Note: the PDK is modified. The flow below ran on IHP SG13G2 with a modified .lib file, in which the cells' delays, pin capacitances and power were randomly rescaled. The results are therefore not those of the original IHP SG13G2. The other PDK files (.lef, .gds, wire RC) are unchanged.

`src/rtl/multicycle_controller.sv`:
```
// rtl/multicycle_controller.sv - multicycle sequencer with C/Z flags and return stack; CTRL_PERF_CNT_EN adds instr_retired
module multicycle_controller #(
  parameter int PC_W        = 12,
  parameter int STACK_DEPTH = 8
) (
  input  logic            clk,
  input  logic            rst,
  input  logic [18:0]     ir,
  input  logic [PC_W-1:0] pc_cur,
  input  logic            alu_zero,
  input  logic            alu_carry,
  output logic            ir_write,
  output logic            pc_write,
  output logic [1:0]      pc_sel,
  output logic [PC_W-1:0] ret_addr,
  output logic [2:0]      alu_op,
  output logic            alu_src,
  output logic            carry_in,
  output logic            rf_write,
  output logic            wb_sel,
  output logic            mem_read,
  output logic            mem_write,
  output logic            halted,
  output logic            stk_err
`ifdef CTRL_PERF_CNT_EN
  ,
  output logic [15:0]     instr_retired
`endif
);

  localparam int PTR_W = $clog2(STACK_DEPTH);

  localparam logic [1:0] CLS_MEM  = 2'b10;
  localparam logic [2:0] OP_LDM   = 3'b000;
  localparam logic [2:0] OP_STM   = 3'b001;
  localparam logic [2:0] OP_JSB   = 3'b001;
  localparam logic [2:0] OP_RET   = 3'b010;
  localparam logic [2:0] OP_HALT  = 3'b111;

  typedef enum logic [3:0] {
    FETCH, DECODE, EXEC, ALU_WB, MEM_ADDR, MEM_RD, MEM_WB, MEM_WR, BRANCH, HALT
  } state_t;

  state_t          state;
  logic            c_flag;
  logic            z_flag;
  logic [PTR_W:0]  sp;
  logic [PC_W-1:0] stack [STACK_DEPTH];

  logic [1:0]       cls;
  logic [2:0]       op;
  logic             stk_full;
  logic             stk_empty;
  logic             stk_fault;
  logic             take;
  logic [PTR_W-1:0] top_idx;
  logic             unused_ir;

  assign cls       = ir[18:17];
  assign op        = ir[16:14];
  assign unused_ir = ^ir[13:0];
  assign stk_full  = sp[PTR_W];
  assign stk_empty = (sp == '0);
  assign top_idx   = sp[PTR_W-1:0] - PTR_W'(1);
  assign ret_addr  = stk_empty ? '0 : stack[top_idx];
  // Only meaningful while a CTRL instruction sits in BRANCH.
  assign stk_fault = (op == OP_JSB && stk_full) || (op == OP_RET && stk_empty);
  assign carry_in  = c_flag;
  assign halted    = (state == HALT);

  always_comb begin
    take = 1'b0;
    case (op)
      3'b000:  take = 1'b1;
      3'b001:  take = !stk_full;
      3'b010:  take = !stk_empty;
      3'b011:  take = z_flag;
      3'b100:  take = !z_flag;
      3'b101:  take = c_flag;
      3'b110:  take = !c_flag;
      default: take = 1'b0;
    endcase
  end

  // Enables are masked during rst so a reset mid-instruction never writes anything.
  always_comb begin
    ir_write  = 1'b0;
    pc_write  = 1'b0;
    pc_sel    = 2'b00;
    alu_op    = 3'b000;
    alu_src   = 1'b0;
    rf_write  = 1'b0;
    wb_sel    = 1'b0;
    mem_read  = 1'b0;
    mem_write = 1'b0;
    if (!rst) begin
      case (state)
        FETCH: begin
          ir_write = 1'b1;
          pc_write = 1'b1;
        end
        EXEC: begin
          alu_op  = op;
          alu_src = ir[17];
        end
        ALU_WB:   rf_write = 1'b1;
        MEM_ADDR: alu_src = 1'b1;
        MEM_RD:   mem_read = 1'b1;
        MEM_WB: begin
          mem_read = 1'b1;
          rf_write = 1'b1;
          wb_sel   = 1'b1;
        end
        MEM_WR:   mem_write = 1'b1;
        BRANCH: begin
          pc_sel   = (op == OP_RET) ? 2'b10 : 2'b01;
          pc_write = take;
        end
        default: ;
      endcase
    end
  end

  always_ff @(posedge clk) begin
    if (rst) begin
      state   <= FETCH;
      c_flag  <= 1'b0;
      z_flag  <= 1'b0;
      sp      <= '0;
      stk_err <= 1'b0;
    end else begin
      case (state)
        FETCH: state <= DECODE;
        DECODE: begin
          case (cls)
            2'b00, 2'b01: state <= EXEC;
            CLS_MEM:      state <= (op == OP_LDM || op == OP_STM) ? MEM_ADDR : FETCH;
            default:      state <= (op == OP_HALT) ? HALT : BRANCH;
          endcase
        end
        EXEC: begin
          c_flag <= alu_carry;
          z_flag <= alu_zero;
          state  <= ALU_WB;
        end
        ALU_WB:   state <= FETCH;
        MEM_ADDR: state <= (op == OP_LDM) ? MEM_RD : MEM_WR;
        MEM_RD:   state <= MEM_WB;
        MEM_WB:   state <= FETCH;
        MEM_WR:   state <= FETCH;
        BRANCH: begin
          if (stk_fault) begin
            stk_err <= 1'b1;
            state   <= HALT;
          end else begin
            if (op == OP_JSB) begin
              stack[sp[PTR_W-1:0]] <= pc_cur;
              sp <= sp + (PTR_W+1)'(1);
            end else if (op == OP_RET) begin
              sp <= sp - (PTR_W+1)'(1);
            end
            state <= FETCH;
          end
        end
        HALT:    state <= HALT;
        default: state <= FETCH;
      endcase
    end
  end

`ifdef CTRL_PERF_CNT_EN
  logic retire;

  always_comb begin
    retire = 1'b0;
    case (state)
      ALU_WB, MEM_WB, MEM_WR: retire = 1'b1;
      DECODE:  retire = (cls == CLS_MEM) && !(op == OP_LDM || op == OP_STM);
      BRANCH:  retire = !stk_fault;
      default: retire = 1'b0;
    endcase
  end

  always_ff @(posedge clk) begin
    if (rst)
      instr_retired <= '0;
    else if (retire && instr_retired != 16'hFFFF)
      instr_retired <= instr_retired + 16'd1;
  end
`endif

endmodule

```
`config.mk`:
```
export PLATFORM = ihp-sg13g2
export DESIGN_NAME = multicycle_controller
export DESIGN_NICKNAME = d
export VERILOG_FILES = /design/src/rtl/multicycle_controller.sv
export SDC_FILE = /design/constraint.sdc
export NUM_CORES = 1
export LEC_CHECK = 0
export BUFFER_PORTS_ARGS = -buffer_cell sg13g2_buf_1
export CORE_ASPECT_RATIO = 0.8
export CORE_MARGIN = 24
export CORE_UTILIZATION = 40
export CTS_CLUSTER_DIAMETER = 60
export DETAILED_ROUTE_END_ITERATION = 8
export GPL_TIMING_DRIVEN = 0
export LIB_FILES = /design/modified/sg13g2_stdcell_typ_1p20V_25C.lib
export SYNTH_ARGS = -nofsm -noshare
export SYNTH_HDL_FRONTEND = slang
export SYNTH_SLANG_ARGS = --single-unit
```
`constraint.sdc`:
```
create_clock -name clk -period 1.4 [get_ports clk]
set_clock_uncertainty 0.2 [all_clocks]
set_input_delay 0.07 -clock clk [delete_from_list [all_inputs] [get_ports clk]]
set_output_delay 0.07 -clock clk [all_outputs]
set_load 0.02 [all_outputs]
```
`ihp-sg13g2_excerpts/config.mk`:
```
# Some lines of ihp-sg13g2/config.mk
# The design's config.mk overrides what is set with ?=.
export DONT_USE_CELLS += \
sg13g2_lgcp_1 \
sg13g2_sighold \
sg13g2_slgcp_1 \
sg13g2_dfrbp_2
export CORE_MARGIN ?= 17.5
export PLACE_DENSITY ?= 0.65
export MIN_ROUTING_LAYER    ?= Metal2
export MAX_ROUTING_LAYER    ?= Metal5
```
`ihp-sg13g2_excerpts/tech.lef`:
```
# Some lines of ihp-sg13g2/lef/sg13g2_tech.lef
LAYER Metal2
  TYPE ROUTING ;
  DIRECTION VERTICAL ;
  PITCH 0.48 ;
  WIDTH 0.20 ;
END Metal2
LAYER Metal3
  TYPE ROUTING ;
  DIRECTION HORIZONTAL ;
  PITCH 0.42 ;
  WIDTH 0.20 ;
END Metal3
LAYER Metal4
  TYPE ROUTING ;
  DIRECTION VERTICAL ;
  PITCH 0.48 ;
  WIDTH 0.20 ;
END Metal4
LAYER Metal5
  TYPE ROUTING ;
  DIRECTION HORIZONTAL ;
  PITCH 0.42 ;
  WIDTH 0.20 ;
END Metal5
# Some lines of ihp-sg13g2/lef/sg13g2_stdcell.lef
SITE CoreSite
  CLASS CORE ;
  SIZE 0.48 BY 3.78 ;
END CoreSite
```
`ihp-sg13g2_excerpts/setRC.tcl`:
```
# Some lines of ihp-sg13g2/setRC.tcl
# kohm/um and pF/um, for estimates until the routed wires are extracted.
set_layer_rc -layer Metal2 -resistance 2.53519E-03 -capacitance 1.69121E-04
set_layer_rc -layer Metal3 -resistance 1.54329E-03 -capacitance 1.82832E-04
set_layer_rc -layer Metal4 -resistance 6.31424E-04 -capacitance 1.66454E-04
set_layer_rc -layer Metal5 -resistance 6.84051E-04 -capacitance 8.57431E-05
set_wire_rc -signal -resistance 2.07259E-03 -capacitance 1.73072E-04
set_wire_rc -clock -resistance 2.48603E-03 -capacitance 1.44812E-04
```
`ihp-sg13g2_excerpts/modified/cells.lib`:
```
/* modified .lib: these are not the original PDK's values */
/* Excerpt of the modified library that the flow read. Cells: for some kinds of gate, the type with
   the most instances after synthesis of run 1. Some cells of the worst setup path after layout of
   run 1 are included. Some of that path's arcs have their delay table, with only the index points
   near the path's slews and loads. Of an arc's conditions, only those that set its delay on the
   path are kept. The other tables are samples, cut to their first index points. Other cells,
   attributes and tables are omitted. */
/* /design/modified/sg13g2_stdcell_typ_1p20V_25C.lib (modified) */
library (sg13g2_stdcell_typ_1p20V_25C) {
  delay_model : table_lookup;
  capacitive_load_unit (1,pf);
  leakage_power_unit : "1pW";
  time_unit : "1ns";
  voltage_unit : "1V";
  nom_voltage : 1.2;
  power_lut_template (POWER_7x7ds1) {
    variable_1 : input_transition_time;
    variable_2 : total_output_net_capacitance;
  }
  lu_table_template (TIMING_DELAY_7x7ds1) {
    variable_1 : input_net_transition;
    variable_2 : total_output_net_capacitance;
  }
  power_lut_template (passive_POWER_7x1ds1) {
    variable_1 : input_transition_time;
  }
  cell (sg13g2_a21oi_1) {
    area : 9.072;
    cell_leakage_power : 88.1473;
    pin (Y) {
      direction : "output";
      function : "!((A1*A2)+B1)";
      timing () {
        related_pin : "A1";
        timing_sense : negative_unate;
        timing_type : combinational;
        cell_rise (TIMING_DELAY_7x7ds1) {
          index_1 ("0.0186, 0.0966");
          index_2 ("0.001, 0.0234, 0.039");
          values ( \
            "0.0614524, 0.234101, 0.352044", \
            "0.0951686, 0.276622, 0.395121" \
          );
        }
      }
      internal_power () {
        related_pin : "B1";
        rise_power (POWER_7x7ds1) {
          index_1 ("0.0186, 0.0966, 0.174");
          index_2 ("0.001, 0.0234");
          values ( \
            "0.00178587, 0.00214219", \
            "0.00173854, 0.00194401", \
            "0.00186117, 0.00188305" \
          );
        }
      }
    }
    pin (A1) {
      direction : "input";
      capacitance : 0.002381;
    }
    pin (A2) {
      direction : "input";
      capacitance : 0.0024091;
    }
    pin (B1) {
      direction : "input";
      capacitance : 0.00227385;
    }
  }
  cell (sg13g2_and2_1) {
    area : 9.072;
    cell_leakage_power : 104.584;
    pin (X) {
      direction : "output";
      function : "(A*B)";
    }
    pin (A) {
      direction : "input";
      capacitance : 0.00213575;
    }
    pin (B) {
      direction : "input";
      capacitance : 0.00213034;
    }
  }
  cell (sg13g2_and3_1) {
    area : 12.7008;
    pin (X) {
      direction : "output";
      function : "(A*B*C)";
      timing () {
        related_pin : "C";
        timing_sense : positive_unate;
        timing_type : combinational;
        cell_rise (TIMING_DELAY_7x7ds1) {
          index_1 ("0.0966, 0.174");
          index_2 ("0.001, 0.0234, 0.039");
          values ( \
            "0.08976, 0.141447, 0.171373", \
            "0.10389, 0.156569, 0.186665" \
          );
        }
      }
    }
    pin (A) {
      direction : "input";
      capacitance : 0.00213;
    }
    pin (B) {
      direction : "input";
      capacitance : 0.0021121;
    }
    pin (C) {
      direction : "input";
      capacitance : 0.00211888;
    }
  }
  cell (sg13g2_buf_1) {
    area : 7.2576;
    cell_leakage_power : 104.801;
    pin (X) {
      direction : "output";
      function : "A";
    }
    pin (A) {
      direction : "input";
      capacitance : 0.00181071;
    }
  }
  cell (sg13g2_buf_8) {
    area : 23.5872;
    pin (X) {
      direction : "output";
      function : "A";
      timing () {
        related_pin : "A";
        timing_sense : positive_unate;
        timing_type : combinational;
        cell_fall (TIMING_DELAY_7x7ds1) {
          index_1 ("0.0186, 0.0966");
          index_2 ("0.001, 0.1872");
          values ( \
            "0.0598888, 0.122155", \
            "0.0951881, 0.158603" \
          );
        }
      }
    }
    pin (A) {
      direction : "input";
      capacitance : 0.00685262;
    }
  }
  cell (sg13g2_dfrbpq_1) {
    area : 48.9888;
    cell_leakage_power : 484.99;
    pin (Q) {
      direction : "output";
      function : "IQ";
    }
    pin (CLK) {
      direction : "input";
      capacitance : 0.00274198;
      internal_power () {
        rise_power (passive_POWER_7x1ds1) {
          index_1 ("0.0186, 0.0966, 0.174");
          values ( \
            "0.0134771, 0.0130058, 0.013038" \
          );
        }
      }
    }
    pin (D) {
      direction : "input";
      capacitance : 0.00140542;
    }
    pin (RESET_B) {
      direction : "input";
      capacitance : 0.00503579;
    }
    ff (IQ,IQN) {
      clear : "RESET_B'";
      clocked_on : "CLK";
      next_state : "D";
    }
  }
  cell (sg13g2_dfrbpq_2) {
    area : 50.8032;
    pin (Q) {
      direction : "output";
      function : "IQ";
      timing () {
        related_pin : "CLK";
        timing_sense : non_unate;
        timing_type : rising_edge;
        cell_fall (TIMING_DELAY_7x7ds1) {
          index_1 ("0.0186, 0.0966");
          index_2 ("0.001, 0.0468");
          values ( \
            "0.143445, 0.197085", \
            "0.175761, 0.22934" \
          );
        }
      }
    }
    pin (CLK) {
      direction : "input";
      capacitance : 0.00275127;
    }
    pin (D) {
      direction : "input";
      capacitance : 0.00140905;
    }
    pin (RESET_B) {
      direction : "input";
      capacitance : 0.00507941;
    }
    ff (IQ,IQN) {
      clear : "RESET_B'";
      clocked_on : "CLK";
      next_state : "D";
    }
  }
  cell (sg13g2_inv_1) {
    area : 5.4432;
    cell_leakage_power : 56.0728;
    pin (Y) {
      direction : "output";
      function : "!(A)";
      timing () {
        related_pin : "A";
        timing_sense : negative_unate;
        timing_type : combinational;
        cell_rise (TIMING_DELAY_7x7ds1) {
          index_1 ("0.0186, 0.0966");
          index_2 ("0.001, 0.0234, 0.039");
          values ( \
            "0.0180969, 0.0747093, 0.112761", \
            "0.0350534, 0.112094, 0.151661" \
          );
        }
      }
    }
    pin (A) {
      direction : "input";
      capacitance : 0.00215059;
    }
  }
  cell (sg13g2_mux2_1) {
    area : 18.144;
    cell_leakage_power : 145.34;
    pin (X) {
      direction : "output";
      function : "(!S*A0)+(S*A1)";
      timing () {
        related_pin : "S";
        timing_sense : negative_unate;
        timing_type : combinational;
        when : "(A0 * !A1)";
        cell_fall (TIMING_DELAY_7x7ds1) {
          index_1 ("0.0186, 0.0966");
          index_2 ("0.001, 0.0234");
          values ( \
            "0.098411, 0.145326", \
            "0.122114, 0.168978" \
          );
        }
      }
      internal_power () {
        related_pin : "S";
        rise_power (POWER_7x7ds1) {
          index_1 ("0.0186, 0.0966, 0.174");
          index_2 ("0.001, 0.0234, 0.039");
          values ( \
            "0.00771525, 0.00803876, 0.00806214", \
            "0.00763762, 0.00794472, 0.00799436", \
            "0.0076111, 0.00785802, 0.00791038" \
          );
        }
      }
    }
    pin (A0) {
      direction : "input";
      capacitance : 0.00266933;
    }
    pin (A1) {
      direction : "input";
      capacitance : 0.00276923;
    }
    pin (S) {
      direction : "input";
      capacitance : 0.0048483;
    }
  }
  cell (sg13g2_nand2_1) {
    area : 7.2576;
    cell_leakage_power : 56.8719;
    pin (Y) {
      direction : "output";
      function : "!(A*B)";
    }
    pin (A) {
      direction : "input";
      capacitance : 0.0023376;
    }
    pin (B) {
      direction : "input";
      capacitance : 0.00241228;
    }
  }
  cell (sg13g2_nand4_1) {
    area : 10.8864;
    pin (Y) {
      direction : "output";
      function : "!(A*B*C*D)";
      timing () {
        related_pin : "B";
        timing_sense : negative_unate;
        timing_type : combinational;
        cell_fall (TIMING_DELAY_7x7ds1) {
          index_1 ("0.0186, 0.0966");
          index_2 ("0.001, 0.0234");
          values ( \
            "0.0826189, 0.28907", \
            "0.112641, 0.326221" \
          );
        }
      }
    }
    pin (A) {
      direction : "input";
      capacitance : 0.00232553;
    }
    pin (B) {
      direction : "input";
      capacitance : 0.00243838;
    }
    pin (C) {
      direction : "input";
      capacitance : 0.00245355;
    }
    pin (D) {
      direction : "input";
      capacitance : 0.00242947;
    }
  }
  cell (sg13g2_nor2_1) {
    area : 7.2576;
    cell_leakage_power : 43.1202;
    pin (Y) {
      direction : "output";
      function : "!(A+B)";
    }
    pin (A) {
      direction : "input";
      capacitance : 0.00307109;
    }
    pin (B) {
      direction : "input";
      capacitance : 0.00294825;
    }
  }
  cell (sg13g2_nor2_2) {
    area : 10.8864;
    pin (Y) {
      direction : "output";
      function : "!(A+B)";
      timing () {
        related_pin : "A";
        timing_sense : negative_unate;
        timing_type : combinational;
        cell_rise (TIMING_DELAY_7x7ds1) {
          index_1 ("0.0186, 0.0966, 0.174");
          index_2 ("0.001, 0.0234");
          values ( \
            "0.0500311, 0.134878", \
            "0.0796647, 0.17386", \
            "0.0947298, 0.204127" \
          );
        }
      }
    }
    pin (A) {
      direction : "input";
      capacitance : 0.00586135;
    }
    pin (B) {
      direction : "input";
      capacitance : 0.00566036;
    }
  }
  cell (sg13g2_o21ai_1) {
    area : 9.072;
    cell_leakage_power : 69.652;
    pin (Y) {
      direction : "output";
      function : "!((A1+A2)*B1)";
      timing () {
        related_pin : "A1";
        timing_sense : negative_unate;
        timing_type : combinational;
        cell_rise (TIMING_DELAY_7x7ds1) {
          index_1 ("0.0186, 0.0966");
          index_2 ("0.001, 0.0234");
          values ( \
            "0.051468, 0.172193", \
            "0.0734182, 0.197145" \
          );
        }
      }
    }
    pin (A1) {
      direction : "input";
      capacitance : 0.00343898;
    }
    pin (A2) {
      direction : "input";
      capacitance : 0.00340741;
    }
    pin (B1) {
      direction : "input";
      capacitance : 0.00327382;
    }
  }
  cell (sg13g2_or3_1) {
    area : 12.7008;
    cell_leakage_power : 74.373;
    pin (X) {
      direction : "output";
      function : "(A+B+C)";
      timing () {
        related_pin : "A";
        timing_sense : positive_unate;
        timing_type : combinational;
        cell_rise (TIMING_DELAY_7x7ds1) {
          index_1 ("0.0186, 0.0966");
          index_2 ("0.001, 0.0234");
          values ( \
            "0.0658475, 0.134841", \
            "0.107551, 0.176947" \
          );
        }
      }
    }
    pin (A) {
      direction : "input";
      capacitance : 0.00272394;
    }
    pin (B) {
      direction : "input";
      capacitance : 0.00265401;
    }
    pin (C) {
      direction : "input";
      capacitance : 0.00252323;
    }
  }
  cell (sg13g2_tiehi) {
    area : 7.2576;
    cell_leakage_power : 40.0656;
    pin (L_HI) {
      direction : "output";
      function : "1";
    }
  }
  cell (sg13g2_xor2_1) {
    area : 14.5152;
    cell_leakage_power : 105.346;
    pin (X) {
      direction : "output";
      function : "(A^B)";
      timing () {
        related_pin : "A";
        timing_sense : non_unate;
        timing_type : combinational;
        cell_rise (TIMING_DELAY_7x7ds1) {
          index_1 ("0.0186, 0.0966");
          index_2 ("0.001, 0.0234");
          values ( \
            "0.0669479, 0.21736", \
            "0.0995671, 0.255094" \
          );
        }
      }
    }
    pin (A) {
      direction : "input";
      capacitance : 0.00620489;
    }
    pin (B) {
      direction : "input";
      capacitance : 0.00554646;
    }
  }
}
```
Results with the modified .lib:
## Use of the excerpt's cells after synthesis of run 1

Instances and area:

| library cell | number | total area (um2) |
|---|---|---|
| dfrbpq_1 | 107 | 5241.8 |
| mux2_1 | 99 | 1796.3 |
| buf_1 | 29 | 210.5 |
| a21oi_1 | 26 | 235.9 |
| nand2_1 | 25 | 181.4 |
| nor2_1 | 17 | 123.4 |
| o21ai_1 | 13 | 117.9 |
| and2_1 | 9 | 81.6 |
| buf_8 | 6 | 141.5 |
| and3_1 | 6 | 76.2 |
| inv_1 | 6 | 32.7 |
| nand4_1 | 4 | 43.5 |
| xor2_1 | 3 | 43.5 |
| or3_1 | 2 | 25.4 |
| nor2_2 | 2 | 21.8 |
| tiehi | 1 | 7.3 |
| other types (19) | 101 | 1678.1 |
| total | 456 | 10058.8 |

## Cell delays on the worst setup path of the routed design of run 1

Loads are pin plus wire capacitance. Wire resistance can move a delay away from a plain table lookup.

- Path kind: register -> register
- Launch clock arrival: 0.2492 ns

Arcs:

| library cell | pins | edges | input wire delay (ns) | input transition (ns) | fanout | load capacitance (pF) | arc delay (ns) |
|---|---|---|---|---|---|---|---|
| dfrbpq_2 | CLK to Q | rise to fall | 0.0000 | 0.0267 | 2 | 0.0110 | 0.1585 |
| nor2_2 | A to Y | fall to rise | 0.0001 | 0.0262 | 3 | 0.0150 | 0.1062 |
| and3_1 | C to X | rise to rise | 0.0002 | 0.0996 | 2 | 0.0079 | 0.1063 |
| nand4_1 | B to Y | rise to fall | 0.0001 | 0.0342 | 1 | 0.0063 | 0.1381 |
| buf_4 | A to X | fall to fall | 0.0001 | 0.1365 | 5 | 0.0414 | 0.1342 |
| buf_8 | A to X | fall to fall | 0.0004 | 0.0456 | 1 | 0.0098 | 0.0751 |
| nor4_2 | A to Y | fall to rise | 0.0002 | 0.0192 | 1 | 0.0078 | 0.1930 |
| buf_2 | A to X | rise to rise | 0.0001 | 0.1747 | 2 | 0.0198 | 0.1402 |
| buf_8 | A to X | rise to rise | 0.0004 | 0.0522 | 3 | 0.0448 | 0.0848 |
| buf_16 | A to X | rise to rise | 0.0004 | 0.0338 | 8 | 0.0888 | 0.0756 |
| mux2_1 | S to X | rise to fall | 0.0019 | 0.0335 | 1 | 0.0038 | 0.1088 |

- Arrival: 1.5738 ns
- Data required time: 1.3516 ns
- Slack: -0.2222 ns

Results with the modified .lib:
==> out/qor.yml, run 1 <==
hold_path:
  whs_path_depth: 5
  min_path_type: "primary input to flop"
  min_from: "ir[15]"
timing:
  relSlewSlack: 0.8776
  layout_min_cycle_time_ns: 1.622
  period_share: 1.159
  fanout_violations: 1
  fmax_mhz: 616.5
  rsz0062_at_grt: "yes"
  finalSetupViolCount: 116
  finalHoldViolCount: 0
  fin_ws_ns: -0.2222
  report.final.slew_viol_count: 0
  tightestPinTransition_ns: 0.3068
critical_path:
  cp_cell_sequence: "nor2_2 -> and3_1 -> nand4_1 -> buf_4 -> buf_8 -> nor4_2 -> buf_2 -> buf_8 -> buf_16 -> mux2_1"
  crit_buf_inv: 5
  r2r_cells: 10
  crit_path_max_fanout: 8
  required_ns: 1.35
  critical_path_cell_count: 10
  r2r-start: "state[1]"
  r2r_slack_ns: -0.22
  cp-end-kind: "flop"
  critPathTopFamily: "simple AND/OR/NAND/NOR gates"
  critPathMaxStageDelay_ns: 0.19
  worst_setup_path_start_kind: "flop"
  crit_type: "flop to flop"
  startpoint: "state[1]"
  crit_slowest_cell: "nor4_2"
  cp.arrival_ns: 1.57
  crit_top_cell: "buf_8"
grt:
  grt_max_degree: 17
  grt_pass1_vias: 4556
  grt.overflow.total: 0
  grt_pass1_wl_um: 33070
  antenna_found_initial: 0
  grt_util_all_layers: 0.06870
cells_and_area:
  seq_area_sq_um: 5255
  diodes: 0
  fill_cells: 1087
  nNetsFinal: 779
  finalNonFillerCells: 747
  drive_gt1_frac: 0.2771
  syn_to_final_growth_pct: 48.12
  multi_input_area_sq_um: 4391
pwr:
  internal-power_w: 0.006884
  power_density_nw_per_um2: 530.3
  netSwitchingPower_w: 0.001017
  power_frac_comb: 0.038
  switching_share: 0.1287
  pwr-share-clk: 0.315
  peakVddDrop_mv: 21.68
  seqPwrFrac: 0.647
  total_power_w: 0.007902
  leakage_nw: 548.9
placement:
  post-place-cells: 621
  hpwl_um: 15240
  gp_congestion: 0.4751
  portBuffers: 32
die:
  core_sq_um: 24100
  num_io_pins: 62
  rows: 36
  die_x_um: 225.3
  tap-cell-count: 0
  start_util: 0.4173
  die_area_sq_um: 42770
  die_height_um: 189.8
cts:
  clk_pin_slew_ns: 0.03
  clk_latency_ns: 0.25
  cts_tree: "built"
  cts_made_buffers: 17
  max-clock-path-buffers: 2
  cts.sink_count: 107
  cts_root_buf: "buf_8"
  htree_num_levels: 4
drt:
  wl_per_cell_um: 31.06
  drc: 0
  wl_metal3_um: 10240
  drtIter0Drc: 258
  viasPerCell: 5.835
  drtPass1Iterations: 4
  wirelength_metal2_um: 12120
  via_count: 4359
  wl_metal4_um: 846
  drtAntennaViolNets: 0
  wl_um: 23200
synthesis:
  synth_warnings: 1
  syn-cell-area_sq_um: 10060
  netlist.area_leader.share: 0.5211
  ys_seq_elements: 107
  synth_top_area_cell: "dfrbpq_1"
  synthCells: 456
  synth_seq_area_share: 0.5211
  avgSynthCellArea_sq_um: 22.06
  ys_top_cells_by_area: "dfrbpq_1, mux2_1, mux4_1, a21oi_1, buf_1"
  ys_types: 35
  ys.flop_type: "dfrbpq_1"
status:
  status: "finished, violations left"
  violations: "fanout limit, setup timing"
flow_run:
  drv_cap: 0
## through the flow
stage | setup slack (ns) | util | setup TNS [ns] | instance area (sq um) | hold WS, ns
after floorplan | 0.02164 | - | 0 | 10830 | -0.008638
after global placement | -0.3610 | 0.4589 | -21.70 | 11060 | 0.04309
after detailed placement | -0.8551 | 0.4670 | -45.12 | 11260 | 0.04382
after CTS | -0.1828 | 0.5763 | -8.729 | 13890 | 0.007928
after global routing | -0.2842 | 0.6182 | -19.58 | 14900 | 0.02308
final | -0.2222 | 0.6182 | -12.54 | 14900 | 0.03137
## flip-flops by register name, indices dropped and copies added (netlist names)
register	cells
stk_err	1
carry_in	1
sp	4
state	4
z_flag	1
stack	96
## Yosys cell counts, drive strengths merged (2+ instances only)
master / count
a21oi: 26
nand3b: 3
dfrbpq: 107
mux2: 99
and3: 6
buf: 49
mux4: 17
nand2: 26
xor2: 3
xnor2: 2
or2: 2
o21ai: 13
nor2b: 9
or3: 2
nand4: 4
nor3: 11
and2: 9
nor2: 19
and4: 3
nand2b: 13
a21o: 4
nor4: 8
a22oi: 5
inv: 6
a221oi: 3
nand3: 6
## power groups by stage
stage / logic, W / registers (W) / clock network, W
2_1_floorplan: 0.000151 / 0.00515 / 0
3_3_place_gp: 0.000192 / 0.00515 / 0
3_5_place_dp: 0.000203 / 0.00515 / 0
4_1_cts: 0.000255 / 0.00511 / 0.00251
5_1_grt: 0.000328 / 0.00511 / 0.00263
6_report: 0.000303 / 0.00511 / 0.00249
## routing by layer
layer   up-vias  share of wire  GRT usage
Metal1     2202              -          -
Metal2     2021           0.52     0.1631
Metal3      136           0.44     0.1156
Metal4        0          0.036   0.001022
Metal5        -              0          0
## logic make-up after synthesis
family / Yosys count / synth area share
mux: 116 / 0.2430
xor+xnor: 5 / 0.007215
buf+inv: 55 / 0.06133
simple gates: 121 / 0.1167
other cells: 1 / 0.0007215
flops: 107 / 0.5211
compound gates: 51 / 0.04995
## cell usage in the layout, fill, tap and decap left out, types with 13 or more instances in the layout
cell type and n:
a21oi_2 14, buf_1 67, buf_16 39, buf_2 40
buf_4 13, buf_8 57, dfrbpq_1 100, dlygate4sd3_1 17
mux2_1 99, mux4_1 17, nand2_1 14, nand2b_1 13
nor2_1 15, o21ai_1 13, tiehi 107
## final timing paths
kind                  end
max          stack[5][11]
min              state[0]
max reg2reg  stack[5][11]
min reg2reg   stack[7][4]
## what timing repair did
item	4_1_cts	5_1_grt
setup buffers	65	42
gates resized for setup	179	101
setup endpoints to repair	118	122
endpoints found under the hold margin	104	0
hold buffers	18	0
pin swaps	37	32
## area by class of cell
type                            instances  share of cell area
Multi-Input combinational cell        293              0.2947
Timing Repair Buffer                  172              0.1970
Tie cell                              107             0.05212
Sequential cell                       107              0.3527
Inverter                                6            0.002314
Buffer                                 40             0.04603
Clock buffer                           22             0.05516
## worst reg2reg max path, stage delays in order, from the launching register on
cell      delay (ns)
dfrbpq_2        0.16
nor2_2          0.11
and3_1          0.11
nand4_1         0.14
buf_4           0.13
buf_8           0.08
nor4_2          0.19
buf_2           0.14
buf_8           0.09
buf_16          0.08
mux2_1          0.11
(Power assumes the default switching activity.)
==> run 2, diff against run 1 <==
--- a/config.mk
+++ b/config.mk
@@ -9,6 +9,7 @@
 export CORE_ASPECT_RATIO = 0.8
 export CORE_MARGIN = 24
 export CORE_UTILIZATION = 40
+export CTS_BUF_LIST = sg13g2_buf_16
 export CTS_CLUSTER_DIAMETER = 60
 export DETAILED_ROUTE_END_ITERATION = 8
 export GPL_TIMING_DRIVEN = 0
Results with the modified .lib:
==> out/qor.yml, run 2 (synthesis gave the netlist of run 1 again) <==
drt:
  drtPass1Iterations: 4
  wl_metal3_um: 10020
  wl_metal4_um: 460
  drtIter0Drc: 240
  drc: 0
  drtAntennaViolNets: 0
  via_count: 4178
  viasPerCell: 5.731
  wl_um: 22180
  wirelength_metal2_um: 11690
  wl_per_cell_um: 30.42
status:
  status: "finished, violations left"
  violations: "fanout limit, setup timing"
timing:
  finalHoldViolCount: 0
  report.final.slew_viol_count: 0
  finalSetupViolCount: 104
  layout_min_cycle_time_ns: 1.538
  fanout_violations: 1
  fin_ws_ns: -0.1378
  whs_ns: 0.03374
  tns_ns: -6.938
  relSlewSlack: 0.8774
  period_share: 1.098
  fmax_mhz: 650.3
  rsz0062_at_grt: "yes"
  tightestPinTransition_ns: 0.3074
placement:
  portBuffers: 32
  post-place-cells: 621
  place_area_sq_um: 11260
  gp_congestion: 0.4751
  hpwl_um: 15240
cts:
  clk_latency_ns: 0.18
  cts.sink_count: 107
  cts_root_buf: "buf_16"
  cts_tree: "built"
  max-clock-path-buffers: 2
  htree_num_levels: 4
  cts_made_buffers: 17
  clk_pin_slew_ns: 0.02
grt:
  antenna_found_initial: 0
  grt_pass1_wl_um: 32540
  grt_pass1_vias: 4488
  grt.overflow.total: 0
  grt_util_all_layers: 0.06792
  grt_max_degree: 17
critical_path:
  worst_setup_path_start_kind: "flop"
  required_ns: 1.28
  crit_path_max_fanout: 8
  r2r_slack_ns: -0.14
  cp-end-kind: "flop"
  cp.arrival_ns: 1.42
  crit_type: "flop to flop"
cells_and_area:
  nNetsFinal: 761
  diodes: 0
  largest_reg_flops: 96
  layout_commonest_cell: "tiehi"
  syn_to_final_growth_pct: 44.93
  finalInstanceArea_sq_um: 14580
  mostFrequentLayoutCells: "tiehi, dfrbpq_1, mux2_1"
  drive_gt1_frac: 0.2647
  finalNonFillerCells: 729
pwr:
  power_density_nw_per_um2: 536.5
  leakage_nw: 553.8
  peakVddDrop_mv: 11.79
flow_run:
  drv_cap: 0
die:
  die_height_um: 189.8
  rows: 36
  die_x_um: 225.3
  die_area_sq_um: 42770
  start_util: 0.4173
  num_io_pins: 62
  core_sq_um: 24100
  tap-cell-count: 0
hold_path:
  min_path_type: "primary input to flop"
==> run 2: cell types whose count changed in the layout (fill, tap and decap cells not counted), sizes merged <==
cell         previous run  this run
buf                   216       195
dlygate4sd2             1         0
inv                     6        11
dlygate4sd3            17        16
==> run 2: what timing repair did <==
action | in CTS | in global routing
gates resized for setup | 177 | 72
hold buffers | 16 | 0
setup buffers | 65 | 20
endpoints found under the hold margin | 100 | 0
pin swaps | 32 | 19
setup endpoints to repair | 116 | 119
==> run 2: metrics by stage <==
step | utilization | power, W | setup slack (ns)
after floorplan | - | 0.005301 | 0.02164
after global placement | 0.4589 | 0.005344 | -0.3610
after detailed placement | 0.4670 | 0.005356 | -0.8551
after CTS | 0.5789 | 0.007812 | -0.1147
after global routing | 0.6049 | 0.007973 | -0.2317
final | 0.6049 | 0.007822 | -0.1378
==> run 2: cell type report <==
| cell class | instances | area (sq um) |
|---|---|---|
| multi-input cells | 293 | 4396 |
| plain buffers | 41 | 745.7 |
| tie cells | 107 | 776.6 |
| fillers | 1116 | 9524 |
| clock buffers | 17 | 771.1 |
| clock inverters | 5 | 27.22 |
| repair buffers | 153 | 2571 |
| inverters | 6 | 36.29 |
| flip-flops and latches | 107 | 5255 |
==> run 2: worst paths after layout <==
kind          startpoint      endpoint  cells past startpoint
min               ir[17]      state[2]                      4
max reg2reg     state[1]  stack[4][11]                     10
min reg2reg  stack[7][4]   stack[7][4]                      1
max             state[1]  stack[4][11]                     10
==> run 2: report_power, final <==
part / switching [W] / total [W] / internal, W
logic: 0.000156 / 0.000276 / 0.000119
registers: 0.0000111 / 0.00512 / 0.00511
clock network: 0.000836 / 0.00243 / 0.00159
total: 0.00100 / 0.00782 / 0.00682
==> run 2: critical path: stages (launching register included) <==
cell	delay (ns)
dfrbpq_2	0.16
nor2_2	0.10
and3_1	0.10
nand4_1	0.14
buf_4	0.13
buf_1	0.07
nor4_2	0.13
buf_2	0.14
buf_8	0.09
buf_16	0.07
mux2_1	0.11
==> run 2: per-layer routing <==
layer,track usage,up-vias,share of wire
Metal4,0.002555,2,0.021
Metal5,0,-,0.000090
Metal3,0.1148,69,0.45
Metal2,0.1592,1943,0.53
Metal1,-,2164,-
==> run 3, diff against run 2 <==
--- a/config.mk
+++ b/config.mk
@@ -13,7 +13,9 @@
 export CTS_CLUSTER_DIAMETER = 60
 export DETAILED_ROUTE_END_ITERATION = 8
 export GPL_TIMING_DRIVEN = 0
+export HOLD_SLACK_MARGIN = 0.1
 export LIB_FILES = /design/modified/sg13g2_stdcell_typ_1p20V_25C.lib
+export SETUP_SLACK_MARGIN = 0.5
 export SYNTH_ARGS = -nofsm -noshare
 export SYNTH_HDL_FRONTEND = slang
 export SYNTH_SLANG_ARGS = --single-unit
Results with the modified .lib:
==> out/qor.yml, run 3 (synthesis gave the netlist of run 1 again) <==
status:
  status: "finished, violations left"
  violations: "fanout limit, setup timing"
critical_path:
  cp.arrival_ns: 1.54
  cp_cell_sequence: "buf_8 -> nor2_2 -> and3_1 -> nand4_1 -> buf_4 -> buf_8 -> nor4_2 -> buf_2 -> buf_8 -> buf_16 -> mux2_1"
  critical_path_cell_count: 11
  crit_path_max_fanout: 8
  r2r_slack_ns: -0.26
  critPathTopFamily: "buffers and inverters"
  startpoint: "state[2]"
  crit_slowest_cell: "nor4_2"
  crit_end: "stack[1][11]"
  critPathMaxStageDelay_ns: 0.20
  required_ns: 1.29
  r2r_cells: 11
  cp-end-kind: "flop"
  crit_type: "flop to flop"
  crit_top_cell: "buf_8"
  r2r-end: "stack[1][11]"
  worst_setup_path_start_kind: "flop"
  r2r-start: "state[2]"
  crit_buf_inv: 6
pwr:
  peakVddDrop_mv: 5.834
  power_density_nw_per_um2: 458.9
  leakage_nw: 506.1
  total_power_w: 0.007936
drt:
  drtAntennaViolNets: 0
  viasPerCell: 5.779
  wl_um: 27040
  drtIter0Drc: 286
  wirelength_metal2_um: 14630
  wl_per_cell_um: 31.51
  via_count: 4958
  drc: 0
  wl_metal4_um: 976
  wl_metal3_um: 11400
  drtPass1Iterations: 5
cells_and_area:
  final_util: 0.7176
  layout_commonest_cell: "dlygate4sd3_1"
  nNetsFinal: 890
  syn_to_final_growth_pct: 71.93
  largest_reg_flops: 96
  drive_gt1_frac: 0.2879
  mostFrequentLayoutCells: "dlygate4sd3_1, tiehi, dfrbpq_1"
  diodes: 0
timing:
  period_share: 1.185
  report.final.slew_viol_count: 0
  finalHoldViolCount: 0
  fin_ws_ns: -0.2594
  finalSetupViolCount: 111
  fanout_violations: 1
  relSlewSlack: 0.8999
  tightestPinTransition_ns: 0.2509
  layout_min_cycle_time_ns: 1.659
  fmax_mhz: 602.6
  rsz0062_at_grt: "yes"
die:
  die_area_sq_um: 42770
  start_util: 0.4173
  num_io_pins: 62
  core_sq_um: 24100
  tap-cell-count: 0
  die_x_um: 225.3
  die_height_um: 189.8
  rows: 36
grt:
  grt_pass1_wl_um: 38460
  metal4_usage: 0.001533
  grt.metal2_usage: 0.1999
  grt.overflow.total: 0
  top_usage_layer: "Metal2"
  antenna_found_initial: 0
  grt_pass1_vias: 5100
  grt_max_degree: 17
  use_metal3: 0.1248
  grt_util_all_layers: 0.07949
cts:
  cts_made_buffers: 17
  clk_pin_slew_ns: 0.02
  clk_latency_ns: 0.19
  htree_num_levels: 4
  cts_tree: "built"
  cts.sink_count: 107
  max-clock-path-buffers: 2
  hold_buffers: 110
  cts_root_buf: "buf_16"
hold_path:
  min_path_type: "primary input to flop"
  min_from: "ir[17]"
placement:
  portBuffers: 32
  hpwl_um: 15440
  gp_congestion: 0.5052
flow_run:
  drv_cap: 0
==> run 3: cell count changes in the layout (fill, tap and decap cells not counted), sizes merged <==
| cell | delta |
|---|---|
| buf | +35 |
| dlygate4sd2 | +1 |
| dlygate4sd3 | +93 |
==> run 3: worst min-delay path, cell delays in order <==
cell    delay [ns]
buf_1         0.10
nor4_2        0.09
nor2_2        0.09
nor4_2        0.07
==> run 3: routing by layer <==
metal / vias up / share of wire
Metal5: - / 0.0010
Metal4: 2 / 0.036
Metal3: 177 / 0.42
Metal2: 2353 / 0.54
Metal1: 2426 / -
==> run 3: through the flow <==
step / setup slack [ns] / hold WS (ns) / setup TNS [ns] / area, sq um / std cells
after floorplan: 0.02307 / -0.008638 / 0 / 11230 / 562
after global placement: -0.2656 / 0.04318 / -11.18 / 11460 / 594
after detailed placement: -0.8127 / 0.04501 / -42.99 / 11660 / 621
after CTS: -0.1699 / 0.01214 / -9.099 / 16400 / 827
after global routing: -0.3104 / 0.04531 / -25.08 / 17290 / 858
final: -0.2594 / 0.06561 / -17.43 / 17290 / 858
==> run 3: power by group <==
part | total [W] | internal [W] | switching, W
combinational | 0.000377 | 0.000186 | 0.000191
sequential | 0.00512 | 0.00511 | 0.0000109
clock | 0.00244 | 0.00159 | 0.000850
total | 0.00794 | 0.00688 | 0.00105
==> run 3: what timing repair did <==
item,in CTS,in global routing
pin swaps,42,37
setup buffers,74,31
setup endpoints to repair,132,132
gates cloned,0,0
endpoints found under the hold margin,106,6
gates resized for setup,219,87
==> run 3: final cells by class <==
class	instances	area, sq um
clock inverters	5	27.22
flip-flops and latches	107	5245
plain buffers	49	1007
inverters	6	39.92
repair buffers	274	4948
tie cells	107	776.6
multi-input cells	293	4480
fillers	911	6808
clock buffers	17	771.1
==> run 3: how the worst min path moves through the flow <==
stage / to / slack, ns / cells past startpoint
floorplan: z_flag / -0.009 / 2
global placement: stack[2][9] / 0.04 / 1
detailed placement: stack[1][9] / 0.05 / 1
CTS: state[2] / 0.01 / 4
global route: state[2] / 0.05 / 4
finish: state[2] / 0.07 / 4
